File: src/rtl/crc_pkg.sv
// Shared CRC constants (CRC-32 defaults) and a bit-reverse helper.
package crc_pkg;

  localparam logic [31:0] CRC32_POLY   = 32'h04C11DB7;
  localparam logic [31:0] CRC32_INIT   = 32'hFFFFFFFF;
  localparam logic [31:0] CRC32_XOROUT = 32'hFFFFFFFF;
  localparam int          MAX_WIDTH    = 64;

  // Reverses the low 'width' bits of value; bits above 'width' come back zero.
  function automatic logic [63:0] bit_rev(input logic [63:0] value, input int width);
    logic [63:0] src;
    logic [63:0] res;
    src = value;
    res = '0;
    for (int i = 0; i < MAX_WIDTH; i++) begin
      if (i < width) begin
        res = {res[62:0], src[0]};
        src = src >> 1;
      end
    end
    return res;
  endfunction

endpackage

File: src/rtl/crc_byte_step.sv
// Combinational single-byte CRC advance: eight MSB-first shift/XOR steps.
module crc_byte_step
  import crc_pkg::*;
#(
  parameter int               WIDTH = 32,
  parameter logic [WIDTH-1:0] POLY  = WIDTH'(CRC32_POLY),
  parameter bit               REFIN = 1'b1
) (
  input  logic [WIDTH-1:0] state,
  input  logic [7:0]       data,
  output logic [WIDTH-1:0] next_state
);

  logic [WIDTH-1:0] acc;
  logic [7:0]       bits;
  logic             feedback;

  // Reflected input is handled by reversing the byte, so the register itself stays in normal form.
  always_comb begin
    bits     = REFIN ? 8'(bit_rev(64'(data), 8)) : data;
    acc      = state;
    feedback = 1'b0;
    for (int i = 0; i < 8; i++) begin
      feedback = acc[WIDTH-1] ^ bits[7];
      bits     = {bits[6:0], 1'b0};
      acc      = {acc[WIDTH-2:0], 1'b0};
      if (feedback) acc = acc ^ POLY;
    end
    next_state = acc;
  end

endmodule

File: src/rtl/crc.sv
// Byte-wide streaming CRC with message framing via din_last and a one-cycle crc_valid pulse.
module crc
  import crc_pkg::*;
#(
  parameter int               WIDTH  = 32,
  parameter logic [WIDTH-1:0] POLY   = WIDTH'(CRC32_POLY),
  parameter logic [WIDTH-1:0] INIT   = WIDTH'(CRC32_INIT),
  parameter logic [WIDTH-1:0] XOROUT = WIDTH'(CRC32_XOROUT),
  parameter bit               REFIN  = 1'b1,
  parameter bit               REFOUT = 1'b1
) (
  input  logic             clk,
  input  logic             rst,
  input  logic             clear,
  input  logic             din_valid,
  input  logic [7:0]       din,
  input  logic             din_last,
  output logic [WIDTH-1:0] crc_out,
  output logic             crc_valid
);

  logic [WIDTH-1:0] state_q;
  logic [WIDTH-1:0] base;
  logic [WIDTH-1:0] stepped;

  // The finished message's register is still visible during the crc_valid cycle;
  // anything absorbed in that cycle starts from INIT instead.
  always_comb begin
    base = (clear || crc_valid) ? INIT : state_q;
  end

  crc_byte_step #(
    .WIDTH (WIDTH),
    .POLY  (POLY),
    .REFIN (REFIN)
  ) u_step (
    .state      (base),
    .data       (din),
    .next_state (stepped)
  );

  always_ff @(posedge clk) begin
    if (rst) begin
      state_q   <= INIT;
      crc_valid <= 1'b0;
    end else begin
      state_q   <= din_valid ? stepped : base;
      crc_valid <= din_valid & din_last;
    end
  end

  always_comb begin
    crc_out = (REFOUT ? WIDTH'(bit_rev(64'(state_q), WIDTH)) : state_q) ^ XOROUT;
  end

endmodule

File: config.mk
export PLATFORM = asap7
export DESIGN_NAME = crc
export DESIGN_NICKNAME = d
export VERILOG_FILES = /design/src/rtl/crc_pkg.sv /design/src/rtl/crc_byte_step.sv /design/src/rtl/crc.sv
export SDC_FILE = /design/constraint.sdc
export NUM_CORES = 1
export LEC_CHECK = 0
export ABC_AREA = 0
export BUFFER_PORTS_ARGS = -buffer_cell BUFx2_ASAP7_75t_R
export CAP_MARGIN = 20
export CORE_UTILIZATION = 59
export CORNER = TC
export DETAILED_ROUTE_END_ITERATION = 16
export GPL_TIMING_DRIVEN = 0
export PLACE_DENSITY = 0.9
export SYNTH_ARGS = -nofsm -noshare
export SYNTH_HDL_FRONTEND = slang
export SYNTH_SLANG_ARGS = --single-unit
File: constraint.sdc
# times in ps, capacitances in fF
create_clock -name clk -period 647 [get_ports clk]
set_input_delay 32.35 -clock clk [delete_from_list [all_inputs] [get_ports clk]]
set_output_delay 32.35 -clock clk [all_outputs]
set_load 1 [all_outputs]
==> results of run 1 <==
==> registers in the layout (all words and copies together), names as in the netlist <==
register and cells:
crc_valid 1, state_q 32
==> repair_timing <==
action                    CTS  global route
hold buffers                1             0
hold endpoints to repair    1             0
setup buffers               0             0
==> through the flow <==
step	instance area, um2	total power (W)	setup WS, ps
after floorplan	40.74	0.0002007	311.6
after global placement	45.62	0.0002212	303.4
after detailed placement	45.62	0.0002231	299.0
after CTS	46.25	0.0002537	298.4
after global routing	46.25	0.0002609	289.4
final	46.25	0.0002537	296.2
==> power by group <==
part	leakage [nW]	switching [W]	internal [W]
Combinational	30.1	0.0000566	0.0000819
Clock	0.546	0.0000205	0.0000122
Sequential	7.26	0.00000826	0.0000742
==> worst paths after layout <==
| check | from | endpoint | slack (ps) | depth (start not counted) |
|---|---|---|---|---|
| max reg2reg | state_q[31] | state_q[8] | 296 | 9 |
| min | rst | state_q[0] | 5 | 2 |
| max | state_q[31] | state_q[8] | 296 | 9 |
| min reg2reg | state_q[19] | state_q[19] | 75 | 2 |
==> final cells by class <==
| class | instances | area [um2] | share of cell area [%] |
|---|---|---|---|
| multi-input cells | 239 | 28.81 | 62.30 |
| flip-flops and latches | 33 | 9.623 | 20.81 |
| repair buffers | 44 | 3.208 | 6.936 |
| plain buffers | 20 | 1.764 | 3.815 |
| well taps | 60 | 1.750 | 3.783 |
| clock buffers | 7 | 0.5540 | 1.198 |
| inverters | 12 | 0.5395 | 1.166 |
==> cell families (layout without fill, tap and decap cells) <==
family | after synthesis | in the layout | synth area share, %
buffers and inverters | 32 | 83 | 5.655
flip-flops | 33 | 33 | 23.62
XOR/XNOR | 82 | 82 | 32.43
AO/OA/AOI/OAI | 52 | 52 | 14.46
AND/OR/NAND/NOR | 105 | 105 | 23.84
==> synthesized netlist by cell type, types with 2 or more instances <==
cell type             instances  share of area (%)
OAI21x1_ASAP7_75t_R           3               0.86
OA211x2_ASAP7_75t_R           4                1.1
XOR2x2_ASAP7_75t_R           23                9.1
OR3x1_ASAP7_75t_R             5                1.1
OR5x1_ASAP7_75t_R             2               0.57
OA21x2_ASAP7_75t_R            4                1.0
BUFx2_ASAP7_75t_R            15                2.7
AND4x1_ASAP7_75t_R            4                1.0
XNOR2x2_ASAP7_75t_R          55                 22
XNOR2x1_ASAP7_75t_R           4                1.7
BUFx6f_ASAP7_75t_R            4                1.4
OR2x2_ASAP7_75t_R             2               0.43
OA31x2_ASAP7_75t_R            3                1.6
INVx1_ASAP7_75t_R            11                1.2
AO21x1_ASAP7_75t_R           25                5.4
OR4x1_ASAP7_75t_R             5                1.3
AO22x1_ASAP7_75t_R            7                2.3
AND3x1_ASAP7_75t_R           34                7.3
AND2x2_ASAP7_75t_R           12                2.6
DFFHQNx1_ASAP7_75t_R         33                 24
NAND3x1_ASAP7_75t_R           3                1.2
AOI21x1_ASAP7_75t_R           2               0.57
NAND2x1_ASAP7_75t_R          34                7.3
AND4x2_ASAP7_75t_R            2               0.57
==> metal layers <==
layer | up-vias | GRT usage [%]
M5 | 0 | 2.687
M3 | 207 | 20.52
M6 | 0 | 0
M1 | 1115 | -
M4 | 27 | 3.069
M2 | 1597 | 22.81
M7 | - | 0
==> worst reg2reg max path, delay by kind of cell, from the launching register on <==
kind / cells / stage delay, ps
AOI/OAI and AO/OA: 2 / 86
xor gates and xnor gates: 1 / 26
buffers and inverters: 2 / 48
DFF: 1 / 61
and+or+nand+nor: 4 / 119
==> flow_metrics.env, run 1 <==
export IMPL_finalCritPeriodShare_pct=54.22
export IMPL_place_congestion=0.5608
export IMPL_final_max_tran_viols=0
export IMPL_vias=2946
export IMPL_setup_crit_start_kind="flop"
export IMPL_htreeDepth=2
export IMPL_grt_max_degree=11
export IMPL_pin_count=46
export IMPL_finalSetupViolCount=0
export IMPL_root_buffer="BUFx2_ASAP7_75t_R"
export IMPL_top_signal_layer_used="M5"
export IMPL_finalHoldViolCount=0
export IMPL_total_of_warnings_raised_by_yosys=1
export IMPL_min_delay_path_class="in2reg"
export IMPL_area_growth_pct=13.53
export IMPL_relSlewSlack_pct=76.83
export IMPL_synth_async_reset_ratio_pct=0
export IMPL_worst_skew_pair_late_latency_ps=53
export IMPL_grt_first_pass_wirelength_mm=1.375
export IMPL_status="completed"
export IMPL_n_antenna_cell=0
export IMPL_critPathKind="reg2reg"
export IMPL_netlist_cell_type_count=32
export IMPL_synth_yosys_seq_area_share_pct=23.62
export IMPL_dieWidth_um=10.31
export IMPL_placedCellCount=407
export IMPL_total_gr_overflow=0
export IMPL_vdd_ir_drop_max_mv=1.613
export IMPL_core_area_um2=66.92
export IMPL_antenna_violating_nets_post_route=0
export IMPL_timing_critical_path_arrival_ps=391
export IMPL_io_buffer_count=43
export IMPL_leakage_nw=37.86
export IMPL_clk_pin_slew_worst_paths_ps=30
export IMPL_clock_path_buffers=2
export IMPL_synth_seq_cells=33
export IMPL_die_height_um=10.31
export IMPL_floorplan_initialDensity_pct=60.87
export IMPL_layout_cells_excl_fill=415
export IMPL_postLayoutCoreUtil_pct=69.11
export IMPL_layout_cells_most_common_list="BUFx2_ASAP7_75t_R, XNOR2x2_ASAP7_75t_R, AND3x1_ASAP7_75t_R, NAND2x1_ASAP7_75t_R, DFFHQNx1_ASAP7_75t_R"
export IMPL_grt_setup_unrepaired="false"
export IMPL_power_density_nw_per_um2=5485
export IMPL_routed_wl_m4_um=107
export IMPL_floorplan_die_area_um2=106.3
export IMPL_clkSinkCount=33
export IMPL_route_detailed_vias_per_inst=7.099
export IMPL_cp_max_fo=8
export IMPL_final_wl_um=872
export IMPL_final_nets=368
export IMPL_cell_with_the_largest_stage_delay_on_the_worst_path="DFFHQNx1_ASAP7_75t_R"
export IMPL_post_route_cells_drive_above_1_share_pct=50.42
export IMPL_m3_length_um=436
export IMPL_fill_cells=374
export IMPL_critPathTopFamily="simple AND/OR/NAND/NOR gates"
export IMPL_cp_data_required_time_ps=687
export IMPL_tritoncts_clock_tree="done"
export IMPL_rows=30
export IMPL_max_cap_violation_count=0
export IMPL_drt_m2_wl_um=305
export IMPL_synthCells=304
export IMPL_layout_cells_most_common="BUFx2_ASAP7_75t_R"
export IMPL_post_cts_resized_instances=0
export IMPL_syn_cell_area_um2=40.74
export IMPL_period_minus_slack_ps=350.8
export IMPL_synth_fp_nets=317
export IMPL_detail_route_first_pass_iterations=3
export IMPL_timing_worst_slew_pin_value_ps=74.15
export IMPL_clock_skew_ps=4.483
export IMPL_post_route_drc_count=0
export IMPL_setup_tns_final_ps=0
export IMPL_first_global_vias=2791
export IMPL_grt_total_usage_pct=10.15
export IMPL_number_of_cts_inserted_buffers=5
export IMPL_dominantRegCellSynth="DFFHQNx1_ASAP7_75t_R"
export IMPL_worstPathBufferInverterCount=2
export IMPL_worst_hold_slack_ps=4.946
export IMPL_critPathCaptureType="flop"
export IMPL_syn_area_per_cell_um2=0.1340
export IMPL_fmax_ghz=2.851
export IMPL_maximum_single_stage_delay_on_the_critical_path_ps=61
export IMPL_post_drt_wl_per_cell_um=2.101
export IMPL_drt_initial_drc_count=28
export IMPL_series_of_cell_instances_along_the_critical_path="BUFx6f > XNOR2x1 > OR4x1 > OA211x2 > OR2x2 > BUFx6f > OA211x2 > NAND2x1 > AND4x2"
export IMPL_hpwlAfterDp_um=678
No activity file was read; power rests on OpenSTA's default activity.
==> inputs of run 2 (changes only) <==
--- a/config.mk
+++ b/config.mk
@@ -8,11 +8,11 @@
 export ABC_AREA = 0
 export BUFFER_PORTS_ARGS = -buffer_cell BUFx2_ASAP7_75t_R
 export CAP_MARGIN = 20
-export CORE_UTILIZATION = 59
+export CORE_UTILIZATION = 53
 export CORNER = TC
 export DETAILED_ROUTE_END_ITERATION = 16
 export GPL_TIMING_DRIVEN = 0
-export PLACE_DENSITY = 0.9
+export PLACE_DENSITY = 0.86
 export SYNTH_ARGS = -nofsm -noshare
 export SYNTH_HDL_FRONTEND = slang
 export SYNTH_SLANG_ARGS = --single-unit
==> constraint.sdc (replaced) <==
# times in ps, capacitances in fF
create_clock -name clk -period 300 [get_ports clk]
set_input_delay 15 -clock clk [delete_from_list [all_inputs] [get_ports clk]]
set_output_delay 15 -clock clk [all_outputs]
set_load 1 [all_outputs]
==> run 2 against run 1 <==
Compared with the run above:
- the flow now finishes with violations (negative setup slack)
- register-to-register slack got worse by 330 ps
- routed wire length increased by 4.2%
- critical path depth unchanged
- critical path type unchanged
- largest power group unchanged
- largest cell class unchanged
- cell count increased by 7.5%
- global-route usage decreased by 0.29 points
- sequential power increased by 110%
- sequential share of layout area decreased by 1.2 points
==> flow_metrics.env, run 2 (synthesis results as in run 1) <==
export IMPL_crit_path_start="state_q[30]"
export IMPL_clk_pin_slew_worst_paths_ps=34
export IMPL_power_switching_fraction_pct=33.53
export IMPL_setup_reg_to_reg_worst_slack_ps=-30
export IMPL_cp_data_required_time_ps=339
export IMPL_p_clk_share_pct=12.9
export IMPL_first_global_vias=2925
export IMPL_status="finished, violations left"
export IMPL_layout_area_seq_um2=9.637
export IMPL_area_growth_pct=20.61
export IMPL_vias=3121
export IMPL_number_of_cts_inserted_buffers=5
export IMPL_pin_count=46
export IMPL_clock_skew_ps=5.073
export IMPL_leakage_nw=41.82
export IMPL_tritoncts_clock_tree="done"
export IMPL_n_antenna_cell=0
export IMPL_layout_cells_most_common="BUFx2_ASAP7_75t_R"
export IMPL_setup_crit_start_kind="flop"
export IMPL_finalSetupViolCount=19
export IMPL_endpoint="state_q[6]"
export IMPL_floorplan_initialDensity_pct=54.23
export IMPL_layout_cells_most_common_list="BUFx2_ASAP7_75t_R, XNOR2x2_ASAP7_75t_R, AND3x1_ASAP7_75t_R, NAND2x1_ASAP7_75t_R, DFFHQNx1_ASAP7_75t_R"
export IMPL_cp_max_fo=5
export IMPL_critPathKind="reg2reg"
export IMPL_total_gr_overflow=0
export IMPL_post_route_drc_count=0
export IMPL_power_density_nw_per_um2=11770
export IMPL_floorplan_die_area_um2=115.9
export IMPL_grt_max_degree=11
export IMPL_worst_hold_slack_ps=1.112
export IMPL_grt_total_usage_pct=9.856
export IMPL_period_minus_slack_ps=330.4
export IMPL_fill_cells=373
export IMPL_reg_to_reg_critical_path_endpoint="state_q[6]"
export IMPL_multi_input_comb_area_um2=29.06
export IMPL_fin_ws_ps=-30.41
export IMPL_hpwlAfterDp_um=666.3
export IMPL_registers_top_by_ff_count="state_q"
export IMPL_final_wl_um=909
export IMPL_p_total_w=0.0005784
export IMPL_share_of_power_burned_in_registers_pct=30.6
export IMPL_antenna_violating_nets_post_route=0
export IMPL_dieWidth_um=10.77
export IMPL_max_cap_violation_count=0
export IMPL_total_switching_power_w=0.0001939
export IMPL_root_buffer="BUFx2_ASAP7_75t_R"
export IMPL_relSlewSlack_pct=80.08
export IMPL_htreeDepth=2
export IMPL_p_comb_share_pct=56.5
export IMPL_clock_path_buffers=2
export IMPL_worst_r2r_startpoint="state_q[30]"
export IMPL_worst_skew_pair_late_latency_ps=54
export IMPL_int_pwr_w=0.0003844
export IMPL_route_detailed_vias_per_inst=6.998
export IMPL_vdd_ir_drop_max_mv=2.602
export IMPL_core_area_um2=75.12
export IMPL_timing_critical_path_arrival_ps=370
export IMPL_post_drt_wl_per_cell_um=2.038
export IMPL_worst_r2r_cell_count=9
export IMPL_io_buffer_count=43
export IMPL_number_of_flip_flops_under_the_largest_register_name=32
export IMPL_place_congestion=0.5565
export IMPL_finalCritPeriodShare_pct=110.1
export IMPL_setup_tns_final_ps=-310.6
export IMPL_rows=32
export IMPL_grt_first_pass_wirelength_mm=1.389
export IMPL_timing_worst_slew_pin_value_ps=63.74
export IMPL_min_delay_path_class="in2reg"
export IMPL_grt_setup_unrepaired="true"
export IMPL_final_nets=394
export IMPL_failed_checks="negative setup slack"
export IMPL_reg_top3="state_q: 32 flops, crc_valid: 1 flops"
export IMPL_clkSinkCount=33
export IMPL_post_route_cells_drive_above_1_share_pct=55.50
export IMPL_final_max_tran_viols=0
export IMPL_critPathCaptureType="flop"
export IMPL_detail_route_first_pass_iterations=3
export IMPL_die_height_um=10.77
export IMPL_finalHoldViolCount=0
export IMPL_fmax_ghz=3.027
export IMPL_drt_initial_drc_count=81
-- run 2: cell types whose count changed in the layout (fill, tap and decap cells not counted), sizes merged --
cell  change
BUF      +26
INV       +1
-- run 2: power groups by stage --
stage / clock, W / sequential, W / combinational, W
after floorplan: 0 / 0.000183 / 0.000250
after global placement: 0 / 0.000183 / 0.000295
after detailed placement: 0 / 0.000184 / 0.000298
after CTS: 0.0000742 / 0.000177 / 0.000317
after global routing: 0.0000790 / 0.000178 / 0.000338
final: 0.0000747 / 0.000177 / 0.000327
-- run 2: final cells by class --
class	instances	share of cell area [%]
multi-input cells	239	59.14
flip-flops and latches	33	19.61
repair buffers	71	11.63
well taps	64	3.798
plain buffers	19	3.383
inverters	12	1.157
clock buffers	7	1.128
clock inverters	1	0.1484
-- run 2: critical path: stages, from the launching register on --
cell                  delay [ps]
DFFHQNx1_ASAP7_75t_R          62
BUFx6f_ASAP7_75t_R            26
BUFx6f_ASAP7_75t_R            19
XOR2x2_ASAP7_75t_R            31
AND3x1_ASAP7_75t_R            26
XNOR2x2_ASAP7_75t_R           43
XNOR2x2_ASAP7_75t_R           36
XNOR2x2_ASAP7_75t_R           36
AO21x1_ASAP7_75t_R            22
NAND2x1_ASAP7_75t_R           11
-- run 2: what timing repair did --
action	in CTS	in global routing
hold endpoints to repair	2	0
hold buffers	3	0
setup endpoints to repair	20	23
pin swaps	26	15
gates resized for setup	3	6
setup buffers	18	7
-- run 2: stage by stage --
| step | worst slack (ps) | instances | instance area, um2 | util (%) |
|---|---|---|---|---|
| after CTS | -27.65 | 439 | 48.35 | 64.36 |
| after detailed placement | -38.68 | 411 | 45.84 | 61.02 |
| after global routing | -38.64 | 446 | 49.13 | 65.41 |
| after global placement | -36.00 | 411 | 45.84 | 61.02 |
| final | -30.41 | 446 | 49.13 | 65.41 |
| after floorplan | -27.68 | 304 | 40.84 | - |
-- run 2: how the worst min path moves through the flow --
| stage | from | end | slack, ps | depth (start not counted) |
|---|---|---|---|---|
| 6_report | rst | state_q[0] | 1 | 3 |
| 2_1_floorplan | din_last | crc_valid | 18 | 1 |
| 5_1_grt | rst | state_q[0] | 0.05 | 3 |
| 3_5_place_dp | din_last | crc_valid | 35 | 2 |
| 4_1_cts | rst | state_q[0] | 2 | 3 |
| 3_3_place_gp | din_last | crc_valid | 35 | 2 |
-- run 2: per-layer routing --
metal / track usage (%) / wire length [um] / vias to the layer above
M7: 0 / 0 / -
M6: 0 / 0 / 0
M5: 3.504 / 32 / 0
M4: 2.869 / 117 / 29
M3: 20.39 / 456 / 218
M2: 21.12 / 302 / 1707
M1: - / - / 1167
==> inputs of run 3 (changes only) <==
--- a/config.mk
+++ b/config.mk
@@ -6,11 +6,11 @@
 export NUM_CORES = 1
 export LEC_CHECK = 0
 export ABC_AREA = 0
-export BUFFER_PORTS_ARGS = -buffer_cell BUFx2_ASAP7_75t_R
 export CAP_MARGIN = 20
-export CORE_UTILIZATION = 53
+export CORE_UTILIZATION = 58
 export CORNER = TC
 export DETAILED_ROUTE_END_ITERATION = 16
+export DONT_BUFFER_PORTS = 1
 export GPL_TIMING_DRIVEN = 0
 export PLACE_DENSITY = 0.86
 export SYNTH_ARGS = -nofsm -noshare
==> run 3 against run 2 <==
Compared with the run above:
- the flow still finishes with violations (negative setup slack)
- critical path type unchanged
- non-clock buffer count shrank 41
- cell count fell by 10%
- clock power up 20%
- critical endpoint is now state_q[8]
==> flow_metrics.env, run 3 (synthesis results as in run 1) <==
export IMPL_die_height_um=10.38
export IMPL_timing_worst_slew_pin_value_ps=64.15
export IMPL_worst_skew_pair_late_latency_ps=53
export IMPL_pin_count=46
export IMPL_status="finished, violations left"
export IMPL_power_density_nw_per_um2=12380
export IMPL_floorplan_die_area_um2=107.7
export IMPL_min_delay_path_class="in2reg"
export IMPL_period_minus_slack_ps=331.4
export IMPL_vdd_ir_drop_max_mv=3.287
export IMPL_detail_route_first_pass_iterations=3
export IMPL_placedCellCount=364
export IMPL_finalHoldViolCount=0
export IMPL_post_route_cells_drive_above_1_share_pct=50.73
export IMPL_total_gr_overflow=0
export IMPL_post_route_drc_count=0
export IMPL_setup_crit_start_kind="flop"
export IMPL_area_growth_pct=14.06
export IMPL_cp_data_required_time_ps=345
export IMPL_clock_skew_ps=5.265
export IMPL_layout_cells_most_common_list="XNOR2x2_ASAP7_75t_R, AND3x1_ASAP7_75t_R, NAND2x1_ASAP7_75t_R"
export IMPL_leakage_nw=38.59
export IMPL_reg_top3="state_q: 32 flops, crc_valid: 1 flops"
export IMPL_finalSetupViolCount=20
export IMPL_critPathCaptureType="flop"
export IMPL_failed_checks="negative setup slack"
export IMPL_registers_top_by_ff_count="state_q"
export IMPL_grt_total_usage_pct=10.02
export IMPL_floorplan_initialDensity_pct=60.48
export IMPL_layout_cells_most_common="XNOR2x2_ASAP7_75t_R"
export IMPL_place_congestion=0.5590
export IMPL_htreeDepth=2
export IMPL_final_max_tran_viols=0
export IMPL_timing_critical_path_arrival_ps=377
export IMPL_tritoncts_clock_tree="done"
export IMPL_route_detailed_vias_per_inst=7.369
export IMPL_fmax_ghz=3.017
export IMPL_clock_path_buffers=2
export IMPL_max_cap_violation_count=0
export IMPL_root_buffer="BUFx2_ASAP7_75t_R"
export IMPL_dieWidth_um=10.38
export IMPL_antenna_violating_nets_post_route=0
export IMPL_vias=2955
export IMPL_grt_max_degree=20
export IMPL_number_of_cts_inserted_buffers=5
export IMPL_worst_hold_slack_ps=6.689
export IMPL_rows=30
export IMPL_drt_initial_drc_count=56
export IMPL_clkSinkCount=33
export IMPL_core_area_um2=67.36
export IMPL_final_nets=353
export IMPL_hpwlAfterDp_um=650.2
export IMPL_fin_ws_ps=-31.43
export IMPL_grt_first_pass_wirelength_mm=1.348
export IMPL_first_global_vias=2683
export IMPL_finalCritPeriodShare_pct=110.5
export IMPL_layout_cells_excl_fill=401
export IMPL_n_antenna_cell=0
export IMPL_io_buffer_count=0
export IMPL_relSlewSlack_pct=79.95
export IMPL_number_of_flip_flops_under_the_largest_register_name=32
export IMPL_clk_pin_slew_worst_paths_ps=35
export IMPL_post_drt_wl_per_cell_um=2.249
export IMPL_cp_max_fo=7
export IMPL_grt_setup_unrepaired="true"
export IMPL_final_wl_um=902
export IMPL_critPathKind="reg2reg"
-- run 3: cell types whose count changed in the layout (fill, tap and decap cells not counted), sizes merged --
cell	delta
BUF	-40
INV	-1
-- run 3: cell type report --
type                            count  area [um2]
Multi-Input combinational cell    239       29.22
Fill cell                         303       20.89
Sequential cell                    33       9.637
Timing Repair Buffer               31       2.945
Tap cell                           60       1.750
Buffer                             18       1.560
Clock buffer                        8      0.8019
Inverter                           12      0.5540
-- run 3: critical path: stages, from the launching register on --
cell and delay, ps:
DFFHQNx1_ASAP7_75t_R 65, BUFx6f_ASAP7_75t_R 27, XOR2x2_ASAP7_75t_R 37, AND4x2_ASAP7_75t_R 45
OAI22x1_ASAP7_75t_R 21, AO21x2_ASAP7_75t_R 35, NAND2x2_ASAP7_75t_R 26, OA21x2_ASAP7_75t_R 29
AND4x2_ASAP7_75t_R 34
-- run 3: where the power goes --
| part | total, W | switching, W | leakage [nW] | internal [W] |
|---|---|---|---|---|
| registers | 0.000182 | 0.0000217 | 7.31 | 0.000160 |
| logic | 0.000304 | 0.000119 | 30.4 | 0.000185 |
| clock network | 0.0000897 | 0.0000468 | 0.921 | 0.0000429 |
-- run 3: final timing paths --
path,startpoint,endpoint,slack [ps],depth (start not counted)
setup / recovery,state_q[30],state_q[8],-31,8
hold / removal,din[7],state_q[22],7,4
setup reg to reg,state_q[30],state_q[8],-31,8
hold reg to reg,state_q[19],state_q[19],78,2
-- run 3: layer usage --
metal	wire length [um]	global-route usage (%)	vias up
M6	0	0	0
M1	-	-	1087
M4	118	3.347	46
M5	50	4.333	0
M2	298	21.19	1576
M3	435	19.95	246
M7	0	0	-
-- run 3: metrics by stage --
step | utilization, % | setup slack (ps) | power [W] | instance area (um2) | setup TNS, ps
6_report | 68.98 | -31.43 | 0.0005754 | 46.47 | -432.2
5_1_grt | 68.98 | -37.47 | 0.0005898 | 46.47 | -534.2
4_1_cts | 66.97 | -34.91 | 0.0005580 | 45.11 | -413.0
3_5_place_dp | 63.23 | -43.03 | 0.0004577 | 42.59 | -483.0
3_3_place_gp | 63.23 | -41.37 | 0.0004555 | 42.59 | -453.0
2_1_floorplan | - | -27.68 | 0.0004337 | 40.84 | -153.9
-- run 3: timing repair --
action | in CTS | in global routing
hold buffers | 7 | 1
cloned | 0 | 0
hold endpoints to repair | 9 | 2
pin swaps | 20 | 25
endpoints found under the setup margin | 20 | 21
resized for setup | 5 | 10
setup buffers | 13 | 11
